This design was run with modified .lib files in place of the original ASAP7 PDK's. Gate delays, capacitances and power were changed (see the excerpt below), so these are not the results of the original ASAP7. The PDK's .lef, .gds and wire RC files are unchanged.

## config.mk

```make
export PLATFORM = asap7
export DESIGN_NAME = instruction_fetch_flat
export DESIGN_NICKNAME = d
export VERILOG_FILES = /design/src/rtl/fetch_pkg.sv /design/src/rtl/instruction_fetch_if.sv /design/src/rtl/fetch_fifo.sv /design/src/rtl/instruction_fetch.sv /design/src/flat_wrapper.sv
export SDC_FILE = /design/constraint.sdc
export NUM_CORES = 1
export LEC_CHECK = 0
export BC_NLDM_LIB_FILES = /design/modified/asap7sc7p5t_AO_RVT_FF_nldm_211120.lib /design/modified/asap7sc7p5t_INVBUF_RVT_FF_nldm_220122.lib /design/modified/asap7sc7p5t_OA_RVT_FF_nldm_211120.lib /design/modified/asap7sc7p5t_SIMPLE_RVT_FF_nldm_211120.lib /design/modified/asap7sc7p5t_SEQ_RVT_FF_nldm_220123.lib
export BUFFER_PORTS_ARGS = -buffer_cell BUFx4_ASAP7_75t_R
export CORE_MARGIN = 1.5
export CORE_UTILIZATION = 57
export CORNER = BC
export CTS_CLUSTER_DIAMETER = 8
export DETAILED_ROUTE_END_ITERATION = 8
export PLACE_DENSITY = 0.9
export SLEW_MARGIN = 15
export SYNTH_ARGS = -nofsm -noshare
export SYNTH_HDL_FRONTEND = slang
export SYNTH_SLANG_ARGS = --single-unit
```

## constraint.sdc

```tcl
# times in ps, capacitances in fF
create_clock -name clk -period 282 [get_ports clk]
set_input_delay 56.4 -clock clk [delete_from_list [all_inputs] [get_ports clk]]
set_output_delay 56.4 -clock clk [all_outputs]
set_load 2 [all_outputs]
```

## src/rtl/fetch_pkg.sv

```systemverilog
// Shared constants, state encoding and address helper for the instruction fetch stage.
package fetch_pkg;

   localparam int XLEN       = 32;
   localparam int INST_BYTES = 4;

   localparam logic [XLEN-1:0] RESET_PC_DEFAULT = 32'h0000_0000;
   localparam logic [XLEN-1:0] NOP              = 32'h0000_0013;

   typedef enum logic [0:0] {
      FETCH_RUN   = 1'b0,
      FETCH_FLUSH = 1'b1
   } fetch_state_e;

   function automatic logic [XLEN-1:0] word_align(input logic [XLEN-1:0] addr);
      return {addr[XLEN-1:2], 2'b00};
   endfunction

endpackage

```

## src/rtl/instruction_fetch_if.sv

```systemverilog
// Memory request/response, redirect and decode handshake bundle of the fetch stage.
interface instruction_fetch_if;
   import fetch_pkg::*;

   logic            imem_req_valid;
   logic            imem_req_ready;
   logic [XLEN-1:0] imem_req_addr;
   logic            imem_resp_valid;
   logic [XLEN-1:0] imem_resp_data;
   logic            redirect_valid;
   logic [XLEN-1:0] redirect_pc;
   logic            inst_valid;
   logic            inst_ready;
   logic [XLEN-1:0] instruction;
   logic [XLEN-1:0] inst_pc;

   modport master (
      output imem_req_valid, imem_req_addr, inst_valid, instruction, inst_pc,
      input  imem_req_ready, imem_resp_valid, imem_resp_data,
      input  redirect_valid, redirect_pc, inst_ready
   );

   modport slave (
      input  imem_req_valid, imem_req_addr, inst_valid, instruction, inst_pc,
      output imem_req_ready, imem_resp_valid, imem_resp_data,
      output redirect_valid, redirect_pc, inst_ready
   );

endinterface

```

## src/rtl/fetch_fifo.sv

```systemverilog
// Synchronous instruction buffer of {pc, word} entries with single-cycle flush.
module fetch_fifo import fetch_pkg::*; #(
   parameter int DEPTH = 2,
   parameter int CW    = $clog2(DEPTH + 1)
) (
   input  logic              clk,
   input  logic              rst,
   input  logic              flush,
   input  logic              push,
   input  logic [2*XLEN-1:0] push_data,
   input  logic              pop,
   output logic [2*XLEN-1:0] head_data,
   output logic [CW-1:0]     count
);

   localparam int AW = $clog2(DEPTH);

   logic [2*XLEN-1:0] mem_q [DEPTH];
   logic [2*XLEN-1:0] mem_d [DEPTH];
   logic [AW-1:0]     rd_ptr_q, rd_ptr_d;
   logic [AW-1:0]     wr_ptr_q, wr_ptr_d;
   logic [CW-1:0]     count_q, count_d;
   logic              do_push, do_pop;

   // A push into a full buffer is only taken when a pop frees the slot in the same cycle.
   always_comb begin
      do_pop   = pop && (count_q != '0);
      do_push  = push && ((count_q != CW'(DEPTH)) || do_pop);
      mem_d    = mem_q;
      rd_ptr_d = rd_ptr_q;
      wr_ptr_d = wr_ptr_q;
      count_d  = count_q;
      if (flush) begin
         rd_ptr_d = '0;
         wr_ptr_d = '0;
         count_d  = '0;
      end else begin
         if (do_push) begin
            mem_d[wr_ptr_q] = push_data;
            wr_ptr_d        = wr_ptr_q + AW'(1);
         end
         if (do_pop) begin
            rd_ptr_d = rd_ptr_q + AW'(1);
         end
         count_d = count_q + CW'(do_push) - CW'(do_pop);
      end
   end

   always_ff @(posedge clk) begin
      if (rst) begin
         rd_ptr_q <= '0;
         wr_ptr_q <= '0;
         count_q  <= '0;
      end else begin
         rd_ptr_q <= rd_ptr_d;
         wr_ptr_q <= wr_ptr_d;
         count_q  <= count_d;
      end
   end

   always_ff @(posedge clk) begin
      mem_q <= mem_d;
   end

   assign head_data = mem_q[rd_ptr_q];
   assign count     = count_q;

endmodule

```

## src/rtl/instruction_fetch.sv

```systemverilog
// Credit-based instruction fetch: issues word fetches, buffers responses with their pc,
// and drains stale responses after a redirect before refetching.
module instruction_fetch import fetch_pkg::*; #(
   parameter logic [XLEN-1:0] RESET_PC   = RESET_PC_DEFAULT,
   parameter int              FIFO_DEPTH = 2
) (
   input  logic                clk,
   input  logic                rst,
   instruction_fetch_if.master bus
);

   localparam int              CW           = $clog2(FIFO_DEPTH + 1);
   localparam logic [CW:0]     CREDIT_LIMIT = (CW+1)'(FIFO_DEPTH);
   localparam logic [0:0]      ST_RUN       = FETCH_RUN;
   localparam logic [0:0]      ST_FLUSH     = FETCH_FLUSH;

   logic [0:0]        state_q, state_d;
   logic [XLEN-1:0]   pc_q, pc_d;
   logic [CW-1:0]     outstanding_q, outstanding_d;
   logic [CW-1:0]     drop_cnt_q, drop_cnt_d;
   logic [CW-1:0]     fifo_count;
   logic [2*XLEN-1:0] fifo_head;
   logic [XLEN-1:0]   oldest_pc;
   logic              req_valid, req_fire, resp_fire, inst_valid;
   logic              fifo_push, fifo_pop;

   // In RUN every in-flight request is contiguous and ends just below pc_q,
   // so the pc of the oldest one is recovered arithmetically.
   always_comb begin
      req_valid = !rst && (state_q == ST_RUN) &&
                  (({1'b0, outstanding_q} + {1'b0, fifo_count}) < CREDIT_LIMIT);
      req_fire  = req_valid && bus.imem_req_ready;
      resp_fire = bus.imem_resp_valid && !rst;
      inst_valid = !rst && (fifo_count != '0);
      oldest_pc = pc_q - XLEN'({outstanding_q, 2'b00});
      fifo_push = resp_fire && (state_q == ST_RUN) && !bus.redirect_valid;
      fifo_pop  = inst_valid && bus.inst_ready && !bus.redirect_valid;
   end

   always_comb begin
      state_d       = state_q;
      pc_d          = pc_q;
      outstanding_d = outstanding_q;
      drop_cnt_d    = drop_cnt_q;
      if (req_fire) begin
         pc_d = pc_q + XLEN'(INST_BYTES);
      end
      if (state_q == ST_RUN) begin
         outstanding_d = outstanding_q + CW'(req_fire) - CW'(resp_fire);
      end else begin
         drop_cnt_d = drop_cnt_q - CW'(resp_fire);
         if (drop_cnt_d == '0) begin
            state_d = ST_RUN;
         end
      end
      // Everything still in flight at a redirect, including this cycle's request, is stale.
      if (bus.redirect_valid) begin
         pc_d = word_align(bus.redirect_pc);
         if (state_q == ST_RUN) begin
            drop_cnt_d = outstanding_d;
         end
         outstanding_d = '0;
         state_d       = (drop_cnt_d != '0) ? ST_FLUSH : ST_RUN;
      end
   end

   always_ff @(posedge clk) begin
      if (rst) begin
         state_q       <= ST_RUN;
         pc_q          <= RESET_PC;
         outstanding_q <= '0;
         drop_cnt_q    <= '0;
      end else begin
         state_q       <= state_d;
         pc_q          <= pc_d;
         outstanding_q <= outstanding_d;
         drop_cnt_q    <= drop_cnt_d;
      end
   end

   fetch_fifo #(
      .DEPTH (FIFO_DEPTH),
      .CW    (CW)
   ) u_fifo (
      .clk       (clk),
      .rst       (rst),
      .flush     (bus.redirect_valid),
      .push      (fifo_push),
      .push_data ({oldest_pc, bus.imem_resp_data}),
      .pop       (fifo_pop),
      .head_data (fifo_head),
      .count     (fifo_count)
   );

   assign bus.imem_req_valid = req_valid;
   assign bus.imem_req_addr  = pc_q;
   assign bus.inst_valid     = inst_valid;
   assign bus.instruction    = inst_valid ? fifo_head[XLEN-1:0] : NOP;
   assign bus.inst_pc        = fifo_head[2*XLEN-1:XLEN];

endmodule

```

## src/flat_wrapper.sv

```systemverilog
// flat-port wrapper written by rule: the top's interface ports become plain ports
module instruction_fetch_flat import fetch_pkg::*;
#(
   parameter logic [XLEN-1:0] RESET_PC   = RESET_PC_DEFAULT,
   parameter int              FIFO_DEPTH = 2
)
  (clk, rst, bus_imem_req_valid, bus_imem_req_addr, bus_inst_valid, bus_instruction, bus_inst_pc, bus_imem_req_ready, bus_imem_resp_valid, bus_imem_resp_data, bus_redirect_valid, bus_redirect_pc, bus_inst_ready);
  instruction_fetch_if bus_i ();
  input  logic clk;
  input  logic rst;
  output wire logic [$bits(bus_i.imem_req_valid)-1:0] bus_imem_req_valid;
  output wire logic [$bits(bus_i.imem_req_addr)-1:0] bus_imem_req_addr;
  output wire logic [$bits(bus_i.inst_valid)-1:0] bus_inst_valid;
  output wire logic [$bits(bus_i.instruction)-1:0] bus_instruction;
  output wire logic [$bits(bus_i.inst_pc)-1:0] bus_inst_pc;
  input wire logic [$bits(bus_i.imem_req_ready)-1:0] bus_imem_req_ready;
  input wire logic [$bits(bus_i.imem_resp_valid)-1:0] bus_imem_resp_valid;
  input wire logic [$bits(bus_i.imem_resp_data)-1:0] bus_imem_resp_data;
  input wire logic [$bits(bus_i.redirect_valid)-1:0] bus_redirect_valid;
  input wire logic [$bits(bus_i.redirect_pc)-1:0] bus_redirect_pc;
  input wire logic [$bits(bus_i.inst_ready)-1:0] bus_inst_ready;
  assign bus_imem_req_valid = bus_i.imem_req_valid;
  assign bus_imem_req_addr = bus_i.imem_req_addr;
  assign bus_inst_valid = bus_i.inst_valid;
  assign bus_instruction = bus_i.instruction;
  assign bus_inst_pc = bus_i.inst_pc;
  assign bus_i.imem_req_ready = bus_imem_req_ready;
  assign bus_i.imem_resp_valid = bus_imem_resp_valid;
  assign bus_i.imem_resp_data = bus_imem_resp_data;
  assign bus_i.redirect_valid = bus_redirect_valid;
  assign bus_i.redirect_pc = bus_redirect_pc;
  assign bus_i.inst_ready = bus_inst_ready;
  instruction_fetch #(.RESET_PC(RESET_PC), .FIFO_DEPTH(FIFO_DEPTH)) u_core (.clk(clk), .rst(rst), .bus(bus_i));
endmodule
```

## asap7_excerpts/config.mk

```make
# Some lines of asap7/config.mk
# A value set with ?= is a default, which the design's own settings replace.
export DONT_USE_CELLS          = *x1p*_ASAP7* *xp*_ASAP7*
export DONT_USE_CELLS          += SDF* ICG*
export IO_PLACER_H             ?= M4
export IO_PLACER_V             ?= M5
export MIN_ROUTING_LAYER       ?= M2
export MIN_CLK_ROUTING_LAYER   ?= M4
export MAX_ROUTING_LAYER       ?= M7
```

## asap7_excerpts/tech.lef

```lef
# Some lines of asap7/lef/asap7_tech_1x_201209.lef
LAYER M1
  TYPE ROUTING ;
  DIRECTION VERTICAL ;
  PITCH 0.036 ;
  WIDTH 0.018 ;
END M1
LAYER M2
  TYPE ROUTING ;
  DIRECTION HORIZONTAL ;
  WIDTH 0.018 ;
  PITCH 0.045 0.036 ;
END M2
LAYER M3
  TYPE ROUTING ;
  DIRECTION VERTICAL ;
  PITCH 0.036 ;
  WIDTH 0.018 ;
END M3
LAYER M4
  TYPE ROUTING ;
  DIRECTION HORIZONTAL ;
  PITCH 0.048 ;
  WIDTH 0.024 ;
END M4
LAYER M5
  TYPE ROUTING ;
  DIRECTION VERTICAL ;
  PITCH 0.048 ;
  WIDTH 0.024 ;
END M5
LAYER M6
  TYPE ROUTING ;
  DIRECTION HORIZONTAL ;
  PITCH 0.064 ;
  WIDTH 0.032 ;
END M6
LAYER M7
  TYPE ROUTING ;
  DIRECTION VERTICAL ;
  PITCH 0.064 ;
  WIDTH 0.032 ;
  TYPE ROUTING ;
  DIRECTION VERTICAL ;
END M7
# Some lines of asap7/lef/asap7sc7p5t_28_R_1x_220121a.lef
SITE asap7sc7p5t
  CLASS CORE ;
  SIZE 0.054 BY 0.270 ;
END asap7sc7p5t
```

## asap7_excerpts/setRC.tcl

```tcl
# Some lines of asap7/setRC.tcl
# Resistance in kohm and capacitance in fF, per um of wire. Final timing uses extracted values instead.
set_layer_rc -layer M2 -resistance 4.62311E-02 -capacitance 1.84542E-01
set_layer_rc -layer M3 -resistance 3.63251E-02 -capacitance 1.53955E-01
set_layer_rc -layer M4 -resistance 2.03083E-02 -capacitance 1.89434E-01
set_layer_rc -layer M5 -resistance 1.93005E-02 -capacitance 1.71593E-01
set_layer_rc -layer M6 -resistance 1.18619E-02 -capacitance 1.76146E-01
set_layer_rc -layer M7 -resistance 1.25311E-02 -capacitance 1.47030E-01
set_wire_rc -signal -resistance 3.23151E-02 -capacitance 1.73323E-01
set_wire_rc -clock -resistance 5.13971E-02 -capacitance 1.44549E-01
```

## asap7_excerpts/modified/cells.lib

```liberty
/* Modified .lib (not the original ASAP7 values) */
/* An excerpt, not the whole library; the values are the modified ones that the flow read. It holds,
   for a selection of cell families, the type with the most instances after synthesis of the first
   run. It also covers part of the worst setup path after synthesis of the first run. Delay tables
   are given for some arcs of that path, cut to the rows and columns near its slews and loads. Of an
   arc's conditions, only those that set its delay on the path are kept. Further tables are
   examples, with their first few index points only. All files have the units and conditions of the
   first. Everything else is left out. */
/* /design/modified/asap7sc7p5t_AO_RVT_FF_nldm_211120.lib (modified) */
library (asap7sc7p5t_AO_RVT_FF_nldm_211120) {
  delay_model : table_lookup;
  capacitive_load_unit (1,ff);
  leakage_power_unit : "1pW";
  time_unit : "1ps";
  voltage_unit : "1V";
  nom_voltage : 0.77;
  lu_table_template (delay_template_7x7_x1) {
    variable_1 : input_net_transition;
    variable_2 : total_output_net_capacitance;
  }
  power_lut_template (power_template_7x7_x1) {
    variable_1 : input_transition_time;
    variable_2 : total_output_net_capacitance;
  }
  cell (AO21x1_ASAP7_75t_R) {
    area : 0.08748;
    leakage_power () {
      value : 58.2307;
    }
    pin (Y) {
      direction : output;
      function : "(A1 * A2) + (B)";
      internal_power () {
        related_pin : "B";
        when : "(!A1 * !A2)";
        rise_power (power_template_7x7_x1) {
          index_1 ("5, 10, 20");
          index_2 ("0.72, 1.44, 2.88");
          values ( \
            "0.0685097, 0.0717327, 0.0745278", \
            "0.0652201, 0.0678722, 0.0707652", \
            "0.063294, 0.0656981, 0.0687533" \
          );
        }
      }
    }
    pin (A1) {
      direction : input;
      capacitance : 0.489806;
      rise_capacitance : 0.489806;
      fall_capacitance : 0.483162;
    }
    pin (A2) {
      direction : input;
      capacitance : 0.500997;
      rise_capacitance : 0.500997;
      fall_capacitance : 0.500861;
    }
    pin (B) {
      direction : input;
      capacitance : 0.501226;
      rise_capacitance : 0.495186;
      fall_capacitance : 0.501226;
    }
  }
  cell (AOI21x1_ASAP7_75t_R) {
    area : 0.11664;
    pin (Y) {
      direction : output;
      function : "(!A1 * !B) + (!A2 * !B)";
      timing () {
        related_pin : "A2";
        timing_sense : negative_unate;
        timing_type : combinational;
        cell_rise (delay_template_7x7_x1) {
          index_1 ("5, 10, 20, 40");
          index_2 ("0.36, 0.72, 1.44");
          values ( \
            "5.69237, 6.51532, 8.11663", \
            "6.67837, 7.5469, 9.17001", \
            "8.07964, 9.10267, 10.978", \
            "10.1079, 11.3407, 13.6126" \
          );
        }
      }
    }
    pin (A1) {
      direction : input;
      capacitance : 0.979434;
      rise_capacitance : 0.966391;
      fall_capacitance : 0.979434;
    }
    pin (A2) {
      direction : input;
      capacitance : 0.860918;
      rise_capacitance : 0.860184;
      fall_capacitance : 0.860918;
    }
    pin (B) {
      direction : input;
      capacitance : 0.98088;
      rise_capacitance : 0.98088;
      fall_capacitance : 0.978913;
    }
  }
}
/* /design/modified/asap7sc7p5t_INVBUF_RVT_FF_nldm_220122.lib (modified) */
library (asap7sc7p5t_INVBUF_RVT_FF_nldm_211120) {
  lu_table_template (delay_template_7x7_x1) {
    variable_1 : input_net_transition;
    variable_2 : total_output_net_capacitance;
  }
  cell (BUFx2_ASAP7_75t_R) {
    area : 0.0729;
    leakage_power () {
      value : 45.2289;
    }
    pin (Y) {
      direction : output;
      function : "A";
      timing () {
        related_pin : "A";
        timing_sense : positive_unate;
        timing_type : combinational;
        cell_fall (delay_template_7x7_x1) {
          index_1 ("5, 10");
          index_2 ("5.76, 11.52");
          values ( \
            "23.4994, 31.8992", \
            "25.4479, 33.8452" \
          );
        }
      }
    }
    pin (A) {
      direction : input;
      capacitance : 0.490486;
      rise_capacitance : 0.490486;
      fall_capacitance : 0.4902;
    }
  }
  cell (INVx1_ASAP7_75t_R) {
    area : 0.04374;
    leakage_power () {
      value : 15.0035;
    }
    pin (Y) {
      direction : output;
      function : "!A";
      timing () {
        related_pin : "A";
        timing_sense : negative_unate;
        timing_type : combinational;
        cell_rise (delay_template_7x7_x1) {
          index_1 ("20, 40");
          index_2 ("1.44, 2.88");
          values ( \
            "13.4033, 18.6462", \
            "17.848, 24.8712" \
          );
        }
      }
    }
    pin (A) {
      direction : input;
      capacitance : 0.485438;
      rise_capacitance : 0.485411;
      fall_capacitance : 0.485438;
    }
  }
}
/* /design/modified/asap7sc7p5t_OA_RVT_FF_nldm_211120.lib (modified) */
library (asap7sc7p5t_OA_RVT_FF_nldm_211120) {
  lu_table_template (delay_template_7x7_x1) {
    variable_1 : input_net_transition;
    variable_2 : total_output_net_capacitance;
  }
  cell (OA21x2_ASAP7_75t_R) {
    area : 0.10206;
    leakage_power () {
      value : 88.7947;
    }
    pin (Y) {
      direction : output;
      function : "(A1 * B) + (A2 * B)";
      timing () {
        related_pin : "A1";
        timing_sense : positive_unate;
        timing_type : combinational;
        cell_rise (delay_template_7x7_x1) {
          index_1 ("5, 10");
          index_2 ("1.44, 2.88");
          values ( \
            "11.2039, 13.0166", \
            "12.2508, 14.064" \
          );
        }
      }
    }
    pin (A1) {
      direction : input;
      capacitance : 0.463768;
      rise_capacitance : 0.45759;
      fall_capacitance : 0.463768;
    }
    pin (A2) {
      direction : input;
      capacitance : 0.486368;
      rise_capacitance : 0.486368;
      fall_capacitance : 0.486316;
    }
    pin (B) {
      direction : input;
      capacitance : 0.477241;
      rise_capacitance : 0.477241;
      fall_capacitance : 0.471939;
    }
  }
}
/* /design/modified/asap7sc7p5t_SIMPLE_RVT_FF_nldm_211120.lib (modified) */
library (asap7sc7p5t_SIMPLE_RVT_FF_nldm_250407) {
  lu_table_template (delay_template_7x7) {
    variable_1 : input_net_transition;
    variable_2 : total_output_net_capacitance;
  }
  power_lut_template (power_template_7x7) {
    variable_1 : input_transition_time;
    variable_2 : total_output_net_capacitance;
  }
  cell (AND2x2_ASAP7_75t_R) {
    area : 0.08748;
    cell_leakage_power : 35.6419;
    leakage_power () {
      value : 35.6419;
    }
    pin (Y) {
      direction : output;
      function : "(A * B)";
    }
    pin (A) {
      direction : input;
      capacitance : 0.463732;
      rise_capacitance : 0.463732;
      fall_capacitance : 0.454474;
    }
    pin (B) {
      direction : input;
      capacitance : 0.473149;
      rise_capacitance : 0.472434;
      fall_capacitance : 0.473149;
    }
  }
  cell (AND4x1_ASAP7_75t_R) {
    area : 0.10206;
    pin (Y) {
      direction : output;
      function : "(A * B * C * D)";
      timing () {
        related_pin : "C";
        timing_sense : positive_unate;
        timing_type : combinational;
        cell_rise (delay_template_7x7) {
          index_1 ("10, 20, 40");
          index_2 ("2.88, 5.76, 11.52");
          values ( \
            "21.9791, 28.193, 39.6874", \
            "23.0341, 29.2545, 40.7493", \
            "24.8093, 31.1155, 42.6694" \
          );
        }
      }
    }
    pin (A) {
      direction : input;
      capacitance : 0.539224;
      rise_capacitance : 0.538238;
      fall_capacitance : 0.539224;
    }
    pin (B) {
      direction : input;
      capacitance : 0.503364;
      rise_capacitance : 0.503364;
      fall_capacitance : 0.494719;
    }
    pin (C) {
      direction : input;
      capacitance : 0.501931;
      rise_capacitance : 0.501931;
      fall_capacitance : 0.492518;
    }
    pin (D) {
      direction : input;
      capacitance : 0.516646;
      rise_capacitance : 0.516646;
      fall_capacitance : 0.506635;
    }
  }
  cell (FAx1_ASAP7_75t_R) {
    area : 0.20412;
    cell_leakage_power : 50.9005;
    leakage_power () {
      value : 50.9005;
    }
    pin (CON) {
      direction : output;
      function : "(!A * !B) + (!A * !CI) + (!B * !CI)";
      timing () {
        related_pin : "CI";
        timing_sense : negative_unate;
        timing_type : combinational;
        when : "(!A * B)";
        cell_rise (delay_template_7x7) {
          index_1 ("5, 10");
          index_2 ("1.44, 2.88");
          values ( \
            "22.7377, 32.6559", \
            "24.6378, 34.6274" \
          );
        }
      }
    }
    pin (SN) {
      direction : output;
      function : "(A * B * !CI) + (A * !B * CI) + (!A * B * CI) + (!A * !B * !CI)";
    }
    pin (A) {
      direction : input;
      capacitance : 1.71636;
      rise_capacitance : 1.71636;
      fall_capacitance : 1.71478;
    }
    pin (B) {
      direction : input;
      capacitance : 1.88326;
      rise_capacitance : 1.88052;
      fall_capacitance : 1.88326;
    }
    pin (CI) {
      direction : input;
      capacitance : 1.38708;
      rise_capacitance : 1.38519;
      fall_capacitance : 1.38708;
    }
  }
  cell (NAND2x1_ASAP7_75t_R) {
    area : 0.08748;
    cell_leakage_power : 26.2882;
    leakage_power () {
      value : 26.2882;
    }
    pin (Y) {
      direction : output;
      function : "(!A) + (!B)";
      timing () {
        related_pin : "B";
        timing_sense : negative_unate;
        timing_type : combinational;
        cell_fall (delay_template_7x7) {
          index_1 ("20, 40");
          index_2 ("0.72, 1.44, 2.88");
          values ( \
            "5.41906, 7.17024, 9.95314", \
            "6.48997, 8.84009, 12.5212" \
          );
        }
      }
      internal_power () {
        related_pin : "B";
        rise_power (power_template_7x7) {
          index_1 ("5, 10");
          index_2 ("0.72, 1.44, 2.88");
          values ( \
            "0.155395, 0.169897, 0.183166", \
            "0.14173, 0.154312, 0.168946" \
          );
        }
      }
    }
    pin (A) {
      direction : input;
      capacitance : 0.766076;
      rise_capacitance : 0.766076;
      fall_capacitance : 0.74217;
    }
    pin (B) {
      direction : input;
      capacitance : 0.76719;
      rise_capacitance : 0.766047;
      fall_capacitance : 0.76719;
    }
  }
  cell (NOR2x1_ASAP7_75t_R) {
    area : 0.08748;
    cell_leakage_power : 30.7348;
    leakage_power () {
      value : 30.7348;
    }
    pin (Y) {
      direction : output;
      function : "(!A * !B)";
      timing () {
        related_pin : "A";
        timing_sense : negative_unate;
        timing_type : combinational;
        cell_rise (delay_template_7x7) {
          index_1 ("5, 10, 20");
          index_2 ("0.72, 1.44");
          values ( \
            "8.3746, 10.7062", \
            "9.87886, 12.2849", \
            "11.8168, 14.6855" \
          );
        }
      }
    }
    pin (A) {
      direction : input;
      capacitance : 1.1766;
      rise_capacitance : 1.13697;
      fall_capacitance : 1.1766;
    }
    pin (B) {
      direction : input;
      capacitance : 1.19253;
      rise_capacitance : 1.19253;
      fall_capacitance : 1.19041;
    }
  }
  cell (OR3x1_ASAP7_75t_R) {
    area : 0.08748;
    cell_leakage_power : 49.5086;
    leakage_power () {
      value : 49.5086;
    }
    pin (Y) {
      direction : output;
      function : "(A) + (B) + (C)";
      timing () {
        related_pin : "A";
        timing_sense : positive_unate;
        timing_type : combinational;
        cell_rise (delay_template_7x7) {
          index_1 ("5, 10, 20");
          index_2 ("0.72, 1.44");
          values ( \
            "12.6816, 15.3239", \
            "14.4681, 17.1138", \
            "16.9083, 19.592" \
          );
        }
      }
    }
    pin (A) {
      direction : input;
      capacitance : 0.666769;
      rise_capacitance : 0.666769;
      fall_capacitance : 0.665516;
    }
    pin (B) {
      direction : input;
      capacitance : 0.625451;
      rise_capacitance : 0.613489;
      fall_capacitance : 0.625451;
    }
    pin (C) {
      direction : input;
      capacitance : 0.659193;
      rise_capacitance : 0.645826;
      fall_capacitance : 0.659193;
    }
  }
  cell (TIELOx1_ASAP7_75t_R) {
    area : 0.04374;
    cell_leakage_power : 1.01739;
    leakage_power () {
      value : 1.01739;
    }
    pin (L) {
      direction : output;
      function : "0";
    }
  }
  cell (XNOR2x2_ASAP7_75t_R) {
    area : 0.16038;
    cell_leakage_power : 69.4643;
    leakage_power () {
      value : 69.4643;
    }
    pin (Y) {
      direction : output;
      function : "(A * B) + (!A * !B)";
      timing () {
        related_pin : "B";
        timing_sense : negative_unate;
        timing_type : combinational;
        when : "!A";
        cell_fall (delay_template_7x7) {
          index_1 ("5, 10");
          index_2 ("1.44, 2.88, 5.76");
          values ( \
            "30.7, 33.9434, 39.2571", \
            "32.2001, 35.4371, 40.7501" \
          );
        }
      }
    }
    pin (A) {
      direction : input;
      capacitance : 0.898259;
      rise_capacitance : 0.892939;
      fall_capacitance : 0.898259;
    }
    pin (B) {
      direction : input;
      capacitance : 0.841902;
      rise_capacitance : 0.841902;
      fall_capacitance : 0.76212;
    }
  }
}
/* /design/modified/asap7sc7p5t_SEQ_RVT_FF_nldm_220123.lib (modified) */
library (asap7sc7p5t_SEQ_RVT_FF_nldm_220123) {
  lu_table_template (delay_template_7x7) {
    variable_1 : input_net_transition;
    variable_2 : total_output_net_capacitance;
  }
  power_lut_template (passive_power_template_7x1) {
    variable_1 : input_transition_time;
  }
  cell (DFFHQNx1_ASAP7_75t_R) {
    area : 0.2916;
    leakage_power () {
      value : 84.3909;
    }
    pin (QN) {
      direction : output;
      function : "IQN";
      timing () {
        related_pin : "CLK";
        timing_sense : non_unate;
        timing_type : rising_edge;
        cell_fall (delay_template_7x7) {
          index_1 ("5, 10");
          index_2 ("0.72, 1.44");
          values ( \
            "24.8102, 27.5575", \
            "25.9844, 28.7342" \
          );
        }
      }
    }
    pin (CLK) {
      direction : input;
      capacitance : 0.464589;
      rise_capacitance : 0.46053;
      fall_capacitance : 0.464589;
      internal_power () {
        when : "(!D * !QN)";
        fall_power (passive_power_template_7x1) {
          index_1 ("5, 10");
          values ( \
            "0.547454, 0.543034" \
          );
        }
      }
    }
    pin (D) {
      direction : input;
      capacitance : 0.553001;
      rise_capacitance : 0.553001;
      fall_capacitance : 0.551138;
    }
    ff (IQN,IQNN) {
      clocked_on : "CLK";
      next_state : "!D";
    }
  }
}
```

# results with the modified .lib
* Word-level counts from Yosys, hierarchy flattened
Cells that the tools add are included.
Cells by class: shifts and indexed selects 0, $lt $le $gt $ge 4, multiply operators 0, bitwise operators 4, divide/modulo/power cells 0, add/sub/neg operators 10, reduce and logical (&&, ||, !) cells 21, equality and inequality tests 1, muxes and demuxes 18
Operators with widths (number):
- 2-to-1 mux 64 bit | 4
- bitwise mux 128 bit | 1
- 2-to-1 mux 32 bit | 3
- demux 64 bit (select 1 bit) | 1
- adder 32 x 3 -> 32 bit, second input constant | 1
- subtractor 32 x 4 -> 32 bit | 1
- logical AND 1 bit | 12
- 2-to-1 mux 2 bit | 5
- nonzero test 2 bit | 3
- subtractor 2 x 1 -> 2 bit | 3
- adder 2 x 1 -> 2 bit | 2
- greater-or-equal comparator 2 bit, second input constant | 2
- 2-to-1 mux 1 bit | 4
- NOT 1 -> 2 bit | 2
- adder 2 x 2 -> 3 bit | 1
- less-than comparator 3 x 2 -> 1 bit, second input constant | 1
- adder 1 bit, second input constant | 2
- logical NOT 1 bit | 2
- logical NOT 2 bit | 1
- less-than comparator 2 x 1 -> 1 bit, second input constant | 1
- inequality test 2 bit, second input constant | 1
- NOT 1 bit | 2
- AND reduction 2 bit | 1
- OR reduction 2 bit | 1
- logical OR 1 bit | 1
Storage, ports and cells: memories kept 0, memory bits (writable) 0, bits of input ports 70, bits in latches 0, output and inout bits 98, word-level logic and storage cells 68, bits in read-only memories 0, register bits after elaboration 169

* Longest topological paths before layout
Gate-level depths: netlist of the first run.
depth in word-level cells 12, mapped depth 10, mapped depth without buffers 8

* By module
A second synthesis of the first run with hierarchy kept.
Second synthesis, totals: cells, all modules 1164, area total of the unflattened synthesis 138.656 um^2
By module, submodules not included:
- fetch_fifo | cells each 740, area each 90.673 um^2, times used 1
- instruction_fetch | cells each 424, area each 47.983 um^2, times used 1

* Worst setup path after synthesis of the first run
Ideal clock, no wire load.
path type flip-flop to flip-flop, start register u_core.outstanding_q[0], end register u_core.u_fifo.mem_q[57] in the netlist's numbering, arrival time 249.4 ps, period minus slack after synthesis 261.2 ps, data required time 270.2 ps, path buffers 2, stages on the path, launching flop included 11, slack 20.8 ps, cells stage by stage DFFHQNx1 BUFx2 INVx1 NAND2x1 FAx1 AND5x1 AND4x1 BUFx2 AND5x1 XNOR2x2 AOI21x1
Between the ends: word-level cells in the longest chain between the ends 2
Ends and longest elaborated chain:
- from (decl) | line instruction_fetch.sv:19 | logic [CW-1:0] outstanding_q, outstanding_d;
- from (signal assigned) | line instruction_fetch.sv:76 | outstanding_q <= outstanding_d;
- subtractor 32 x 4 -> 32 bit | line instruction_fetch.sv:35 | oldest_pc = pc_q - XLEN'({outstanding_q, 2'b00});
- bitwise mux 128 bit | line fetch_fifo.sv:39 | mem_d[wr_ptr_q] = push_data;
- to (signal assigned) | line fetch_fifo.sv:62 | mem_q <= mem_d;
- to (decl) | line fetch_fifo.sv:18 | logic [2*XLEN-1:0] mem_q [DEPTH];
No other way between the ends. A chain may end at the register's enable or synchronous reset.

* Worst setup path after layout of the first run
start register u_core.u_fifo.count_q[1], in the netlist u_core.u_fifo.count[1], end output bus_instruction[30]
Between the ends: word-level cells in the longest chain between the ends 3
Ends and longest elaborated chain:
- from (decl) | line fetch_fifo.sv:22 | logic [CW-1:0] count_q, count_d;
- from (signal assigned) | line fetch_fifo.sv:57 | count_q <= count_d;
- nonzero test 2 bit | line instruction_fetch.sv:34 | inst_valid = !rst && (fifo_count != '0);
- logical AND 1 bit | line instruction_fetch.sv:34
- 2-to-1 mux 32 bit | line instruction_fetch.sv:98 | assign bus.instruction = inst_valid ? fifo_head[XLEN-1:0] : NOP;
- to (decl) | line flat_wrapper.sv:14 | output wire logic [$bits(bus_i.instruction)-1:0] bus_instruction;
No other way between the ends.

* Cells and area after synthesis of the first run, for the excerpt's cell types
Instances and area:
- DFFHQNx1 | number 163, area 47.531 um^2
- BUFx2 | number 113, area 8.238 um^2
- AO21x1 | number 103, area 9.010 um^2
- INVx1 | number 99, area 4.330 um^2
- NAND2x1 | number 98, area 8.573 um^2
- AND2x2 | number 89, area 7.786 um^2
- OA21x2 | number 64, area 6.532 um^2
- NOR2x1 | number 44, area 3.849 um^2
- XNOR2x2 | number 41, area 6.576 um^2
- OR3x1 | number 28, area 2.449 um^2
- AND4x1 | number 22, area 2.245 um^2
- AOI21x1 | number 19, area 2.216 um^2
- FAx1 | number 1, area 0.204 um^2
- TIELOx1 | number 1, area 0.044 um^2
- other types (20) | number 166, area 18.823 um^2
- total | number 1051, area 128.406 um^2

* Cell delays on the worst setup path before layout of the first run
Ideal clock, no wire load.
Launch: path type flip-flop to flip-flop, clock arrival at the launching flip-flop 0.0 ps
Arc by arc:
- DFFHQNx1 | arc CLK->QN, transitions rise->fall, input slew 0.0 ps, fanout 1, output load 0.49 fF, cell delay 22.8 ps, output arrival 22.8 ps
- BUFx2 | arc A->Y, transitions fall->fall, input slew 8.8 ps, fanout 10, output load 6.15 fF, cell delay 25.6 ps, output arrival 48.3 ps
- INVx1 | arc A->Y, transitions fall->rise, input slew 22.0 ps, fanout 4, output load 2.03 fF, cell delay 16.1 ps, output arrival 64.4 ps
- NAND2x1 | arc B->Y, transitions rise->fall, input slew 20.3 ps, fanout 1, output load 1.39 fF, cell delay 7.1 ps, output arrival 71.5 ps
- FAx1 | arc CI->CON, transitions fall->rise, input slew 9.1 ps, fanout 4, output load 2.30 fF, cell delay 30.3 ps, output arrival 101.8 ps
- AND5x1 | arc E->Y, transitions rise->rise, input slew 56.7 ps, fanout 7, output load 3.79 fF, cell delay 30.9 ps, output arrival 132.6 ps
- AND4x1 | arc C->Y, transitions rise->rise, input slew 22.4 ps, fanout 8, output load 3.89 fF, cell delay 25.4 ps, output arrival 158.1 ps
- BUFx2 | arc A->Y, transitions rise->rise, input slew 21.4 ps, fanout 10, output load 5.30 fF, cell delay 28.0 ps, output arrival 186.0 ps
- AND5x1 | arc C->Y, transitions rise->rise, input slew 22.9 ps, fanout 1, output load 0.84 fF, cell delay 23.1 ps, output arrival 209.2 ps
- XNOR2x2 | arc B->Y, transitions rise->fall, input slew 9.8 ps, fanout 2, output load 1.72 fF, cell delay 32.8 ps, output arrival 241.9 ps
- AOI21x1 | arc A2->Y, transitions fall->rise, input slew 12.1 ps, fanout 1, output load 0.55 fF, cell delay 7.5 ps, output arrival 249.4 ps
At the end point: arrival time 249.4 ps, data required time 270.2 ps, slack 20.8 ps

# results with the modified .lib
==> results of run 1 <==
[cell type report]
cell class | instances | area share
well taps | 110 | 0.0217
repair buffers | 199 | 0.136
inverters | 101 | 0.0301
tie cells | 4 | 0.00118
clock buffers | 17 | 0.0228
flip-flops and latches | 163 | 0.322
multi-input cells | 658 | 0.449
clock inverters | 15 | 0.0164
[flip-flops by register name (all words and copies together), names as in the netlist]
name / count
u_core.outstanding_q: 2
u_core.u_fifo.wr_ptr_q: 1
u_core.bus.imem_req_addr: 30
u_core.state_q: 1
u_core.drop_cnt_q: 2
u_core.u_fifo.count: 2
u_core.u_fifo.rd_ptr_q: 1
u_core.u_fifo.mem_q: 124
[how the worst min path moves through the flow]
stage / cells after the start / slack (ps) / to
global route: 2 / 0.04 / u_core.u_fifo.mem_q[88]
floorplan: 1 / 26 / u_core.u_fifo.mem_q[98]
finish: 3 / 3 / u_core.bus.imem_req_addr[27]
CTS: 3 / 0.09 / u_core.bus.imem_req_addr[21]
detailed placement: 1 / 27 / u_core.u_fifo.mem_q[99]
global placement: 1 / 26 / u_core.u_fifo.mem_q[98]
[cells in the final DEF (no fill, tap or decap), drive strengths merged, types with 12 or more instances in the layout]
cell type,netlist,layout
AND2,89,89
AND3,33,33
AND4,22,22
AND5,12,12
AO21,103,103
AOI21,19,19
BUF,128,216
DFFHQN,163,163
INV,101,114
NAND2,98,98
NOR2,44,44
OA21,64,64
OA211,37,37
OR3,29,29
OR4,17,17
XNOR2,46,46
[power by group]
part | switching, uW | internal [uW]
logic | 223 | 263
registers | 90.7 | 809
clock network | 363 | 302
[layer usage]
metal  vias to the layer above  part of all wire  global-route usage
M1                        3619                 -                   -
M2                        4795              0.37               0.217
M3                         571              0.47               0.180
M4                         121              0.11              0.0347
M5                           2             0.041              0.0278
M6                           0                 0                   0
M7                           -                 0                   0
[logic make-up (layout without fill, tap and decap cells)]
| kind of cell | count (synthesis) | count (layout) | synth area share |
|---|---|---|---|
| fa+ha+maj | 1 | 1 | 0.00159 |
| buf+inv | 229 | 332 | 0.113 |
| other cells | 1 | 4 | 0.000341 |
| simple gates | 359 | 359 | 0.254 |
| flops | 163 | 163 | 0.370 |
| compound gates | 252 | 252 | 0.203 |
| xor+xnor | 46 | 46 | 0.0580 |
[worst max-delay path, cell delays in order (launching register included)]
cell and delay (ps):
DFFHQNx2 40, INVx1 19, OA21x2 25, OA211x2 28, BUFx4 23
[stage by stage]
stage                     power, uW  cells  hold slack [ps]
after floorplan                1260   1054             25.7
after global placement         1400   1222             26.4
after detailed placement       1410   1222             26.9
after CTS                      2060   1254           0.0940
after global routing           2120   1267           0.0393
final                          2050   1267             3.40
[timing repair]
action                                  CTS  global route
endpoints found under the setup margin   15            56
hold endpoints to repair                  0            12
hold buffers                              0            12
setup buffers                             0             1
gates resized for setup                   1             2
==> impl_metrics.yaml, run 1 <==
global_routing:
  grt_pass1_vias: 8207
  grt_pass1_wl_um: 4010
  overflow: 0
  grtUsageTotal: 0.0938
  grt_max_degree: 56
worst_setup_path:
  crit_start: "u_core.u_fifo.count[1]"
  cp-start-kind: "flop"
  worstSetupEndpoint: "bus_instruction[30]"
  reg2reg_to: "u_core.u_fifo.mem_q[121]"
  end_kind: "output port"
  r2r_cells: 7
  critPathRequiredTime_ps: 226
  cp_max_fo: 33
  crit_type: "flop to output port"
  critPathArrivalTime_ps: 220
  r2r-start: "u_core.bus.imem_req_addr[3]"
  reg2reg_slack_ps: 37
synthesis:
  synthFlopType: "DFFHQNx1"
  synth_common_cells: "163 x DFFHQNx1, 113 x BUFx2, 103 x AO21x1"
  synth_cell_types: 34
  async_flop_share: 0
  syn_avg_cell_area_sq_um: 0.122
  synth_area_sq_um: 128
  synthCells: 1051
  ys_top_cells_by_area: "DFFHQNx1 37%, AO21x1 7.0%, NAND2x1 6.7%, BUFx2 6.4%, AND2x2 6.1%"
  synth.most_common_cell: "DFFHQNx1"
  ys_ff_latch: 163
  synth_largest_area_cell: "DFFHQNx1"
  seq_area_frac_synth: 0.370
  synth_warnings: 1
  synth_top_area_frac: 0.370
cts:
  worstSkewPairLatency_ps: 75
  cts_buffer_depth: 2
  cts_tree: "built"
  h-tree-depth: 4
  cts.sinks: 163
  root_buffer: "BUFx4"
  clk_pin_slew_ps: 17
  cts_buffers: 17
drt:
  wl_m4_um: 280
  wl_per_cell_um: 2.01
  firstDrtPassIters: 3
  drtIter0Drc: 241
  m2Wirelength_um: 956
  m3_length_um: 1210
  wl_um: 2550
  via_per_inst: 7.19
  drc: 0
  vias: 9108
  drtAntennaViolNets: 0
final_layout:
  fin_nets: 1215
  multi_input_area_sq_um: 66.4
  syn2layout_area_growth_pct: 15.0
  fin_area_sq_um: 148
  final_core_util: 0.665
  regArea_sq_um: 47.6
  diodes: 0
  nFillCells: 1049
  drive_gt1_frac: 0.415
sta:
  hold_violations: 0
  rsz0062_at_grt: "no"
  period_share: 0.980
  worst_pin_slew_ps: 88.1
  max_slew_margin: 0.725
  finalSetupViolCount: 0
  timing.fmax_mhz: 3620
  worst_slack_ps: 5.77
  period_needed_ps: 276
  finalSetupTns_ps: 0
  final_max_slew_viol_count: 0
  skew_ps: 6.43
floorplanning:
  io_pins: 168
  die_w_um: 18.0
  rows: 55
  initial_utilization: 0.578
  die-area_sq_um: 324
  die_h_um: 18.0
  core_area_sq_um: 222
min_path:
  holdCritStartpoint: "bus_redirect_pc[27]"
  hold_class: "input port to flop"
place:
  io_buffers: 161
  postPlaceCellArea_sq_um: 141
  post-dp-hpwl_um: 1870
  post-place-ws_ps: 28.3
  gp_congestion: 0.532
power_and_ir_drop:
  p_per_area_nw_per_um2: 13900
  peakVddDrop_mv: 5.29
  leakagePower_uw: 0.0559
flow_run:
  cap_violations: 0
outcome:
  outcome: "finished clean"
Note: power is estimated with default switching activity, not from simulation.
==> inputs of run 2 (changes only) <==
--- a/config.mk
+++ b/config.mk
@@ -8,11 +8,11 @@
 export BC_NLDM_LIB_FILES = /design/modified/asap7sc7p5t_AO_RVT_FF_nldm_211120.lib /design/modified/asap7sc7p5t_INVBUF_RVT_FF_nldm_220122.lib /design/modified/asap7sc7p5t_OA_RVT_FF_nldm_211120.lib /design/modified/asap7sc7p5t_SIMPLE_RVT_FF_nldm_211120.lib /design/modified/asap7sc7p5t_SEQ_RVT_FF_nldm_220123.lib
 export BUFFER_PORTS_ARGS = -buffer_cell BUFx4_ASAP7_75t_R
 export CORE_MARGIN = 1.5
-export CORE_UTILIZATION = 57
+export CORE_UTILIZATION = 52
 export CORNER = BC
-export CTS_CLUSTER_DIAMETER = 8
+export CTS_CLUSTER_DIAMETER = 5
 export DETAILED_ROUTE_END_ITERATION = 8
-export PLACE_DENSITY = 0.9
+export PLACE_DENSITY = 0.87
 export SLEW_MARGIN = 15
 export SYNTH_ARGS = -nofsm -noshare
 export SYNTH_HDL_FRONTEND = slang
==> constraint.sdc (replaced) <==
# times in ps, capacitances in fF
create_clock -name clk -period 240 [get_ports clk]
set_input_delay 48 -clock clk [delete_from_list [all_inputs] [get_ports clk]]
set_output_delay 48 -clock clk [all_outputs]
set_load 2 [all_outputs]
# results with the modified .lib
==> run 2 against run 1 <==
Compared with the run above: the flow now finishes with violations (negative setup slack); sequential cell count unchanged; utilization shrank 1.3 points; die area rose by 8.0%; setup slack worse by 15 ps; register-to-register slack worse by 30 ps; global-route usage grew 0.084 points; cell area is 6.3% higher.
==> impl_metrics.yaml, run 2 (same netlist as run 1, synthesis figures left out) <==
cts:
  worstSkewPairLatency_ps: 74
  root_buffer: "BUFx4"
  cts_tree: "built"
  cts_buffers: 17
  h-tree-depth: 4
  cts_buffer_depth: 2
  clk_pin_slew_ps: 15
  cts.sinks: 163
worst_setup_path:
  cp-start-kind: "flop"
  crit_type: "flop to output port"
  crit_top_cell: "BUFx6f"
  critPathRequiredTime_ps: 192
  critPathArrivalTime_ps: 201
  cp_max_fo: 7
  path_cells: "BUFx6f -> BUFx6f -> NAND2x1 -> OA211x2 -> BUFx4"
  critPathSlowestCell: "DFFHQNx2"
  slowest_delay_ps: 37
  end_kind: "output port"
min_path:
  hold_class: "input port to flop"
drt:
  wl_per_cell_um: 2.08
  drc: 0
  drtIter0Drc: 166
  m2Wirelength_um: 1060
  drtAntennaViolNets: 0
  wl_um: 2800
  firstDrtPassIters: 4
  wl_m4_um: 293
  vias: 9572
  m3_length_um: 1330
  via_per_inst: 7.12
power_and_ir_drop:
  total_power_uw: 2430
  swShare: 0.327
  switchingPower_uw: 795
  p_per_area_nw_per_um2: 15500
  p_seq_frac: 0.431
  leakagePower_uw: 0.0625
  clkPwrFrac: 0.313
  peakVddDrop_mv: 6.57
  internal-power_uw: 1640
  combPwrFrac: 0.256
final_layout:
  drive_gt1_frac: 0.454
  top_register: "u_core.u_fifo.mem_q"
  diodes: 0
  final_common_cell: "DFFHQNx1"
  final_core_util: 0.652
  nFillCells: 1099
  final_cell_mix: "160 x DFFHQNx1, 133 x BUFx4, 103 x AO21x1, 98 x NAND2x1, 95 x INVx1"
  regArea_sq_um: 47.6
  largest_reg_flops: 124
  syn2layout_area_growth_pct: 22.3
  multi_input_area_sq_um: 66.7
  fin_nets: 1289
floorplanning:
  io_pins: 168
  core_area_sq_um: 241
  die_w_um: 18.7
  rows: 57
  initial_utilization: 0.533
  die_h_um: 18.7
  die-area_sq_um: 350
sta:
  worst_pin_slew_ps: 70.2
  final_max_slew_viol_count: 0
  rsz0062_at_grt: "yes"
  max_slew_margin: 0.781
  finalSetupViolCount: 48
  finalSetupTns_ps: -193
  worst_slack_ps: -8.90
  skew_ps: 5.09
  hold_violations: 0
  period_share: 1.04
  period_needed_ps: 249
  fin_hold_ws_ps: 6.30
  timing.fmax_mhz: 4020
global_routing:
  grtUsageTotal: 0.0946
  grt_pass1_wl_um: 4310
  overflow: 0
  grt_pass1_vias: 8793
  grt_max_degree: 36
flow_run:
  cap_violations: 0
outcome:
  violations: "negative setup slack"
  outcome: "complete, but fails checks"
place:
  gp_congestion: 0.560
  post-dp-hpwl_um: 1910
  post-place-ws_ps: 9.67
  io_buffers: 161
## run 2: what timing repair did
| action | CTS | global route |
|---|---|---|
| pin swaps | 0 | 1 |
| gates resized for setup | 36 | 56 |
| hold buffers | 47 | 2 |
| hold endpoints to repair | 50 | 2 |
| setup buffers | 8 | 0 |
| endpoints found under the setup margin | 61 | 62 |
| cloned | 5 | 2 |
## run 2: metrics by stage
stage / std cells / area [sq um]
3_3_place_gp: 1249 / 143
6_report: 1345 / 157
4_1_cts: 1341 / 155
3_5_place_dp: 1249 / 143
2_1_floorplan: 1054 / 129
5_1_grt: 1345 / 157
## run 2: power by group through the flow
stage                     logic [uW]  registers [uW]  clock network, uW
after floorplan                  426            1060                  0
after detailed placement         592            1070                  0
after global placement           584            1070                  0
after global routing             659            1050                796
final                            622            1050                762
after CTS                        618            1050                766
## run 2: worst paths after layout
kind / slack (ps) / from / endpoint / cells after the start
setup reg to reg: 7 / u_core.u_fifo.count[0] / u_core.bus.imem_req_addr[25] / 8
hold / removal: 6 / bus_redirect_pc[8] / u_core.bus.imem_req_addr[8] / 3
setup / recovery: -9 / u_core.u_fifo.rd_ptr_q / bus_instruction[15] / 5
hold reg to reg: 27 / u_core.u_fifo.mem_q[98] / u_core.u_fifo.mem_q[98] / 1
## run 2: critical path, delay by kind of cell, from the launching register on
family	cells	cell delay, ps
AOI/OAI and AO/OA	1	19
buffers and inverters	3	65
DFF	1	37
and+or+nand+nor	1	4
## run 2: area by class of cell
class	instances	area share
inverter	101	0.0289
tie	4	0.00111
timing repair buffer	272	0.182
multi-input combinational	659	0.425
clock inverter	15	0.0175
clock buffer	17	0.0214
sequential	163	0.303
tap	114	0.0212
## run 2: per-layer routing
layer  vias up  part of all wire  track usage
M6           0                 0            0
M7           -                 0            0
M5           0             0.041       0.0263
M2        5049              0.38        0.220
M4         128              0.10       0.0274
M1        3767                 -            -
M3         628              0.48        0.188
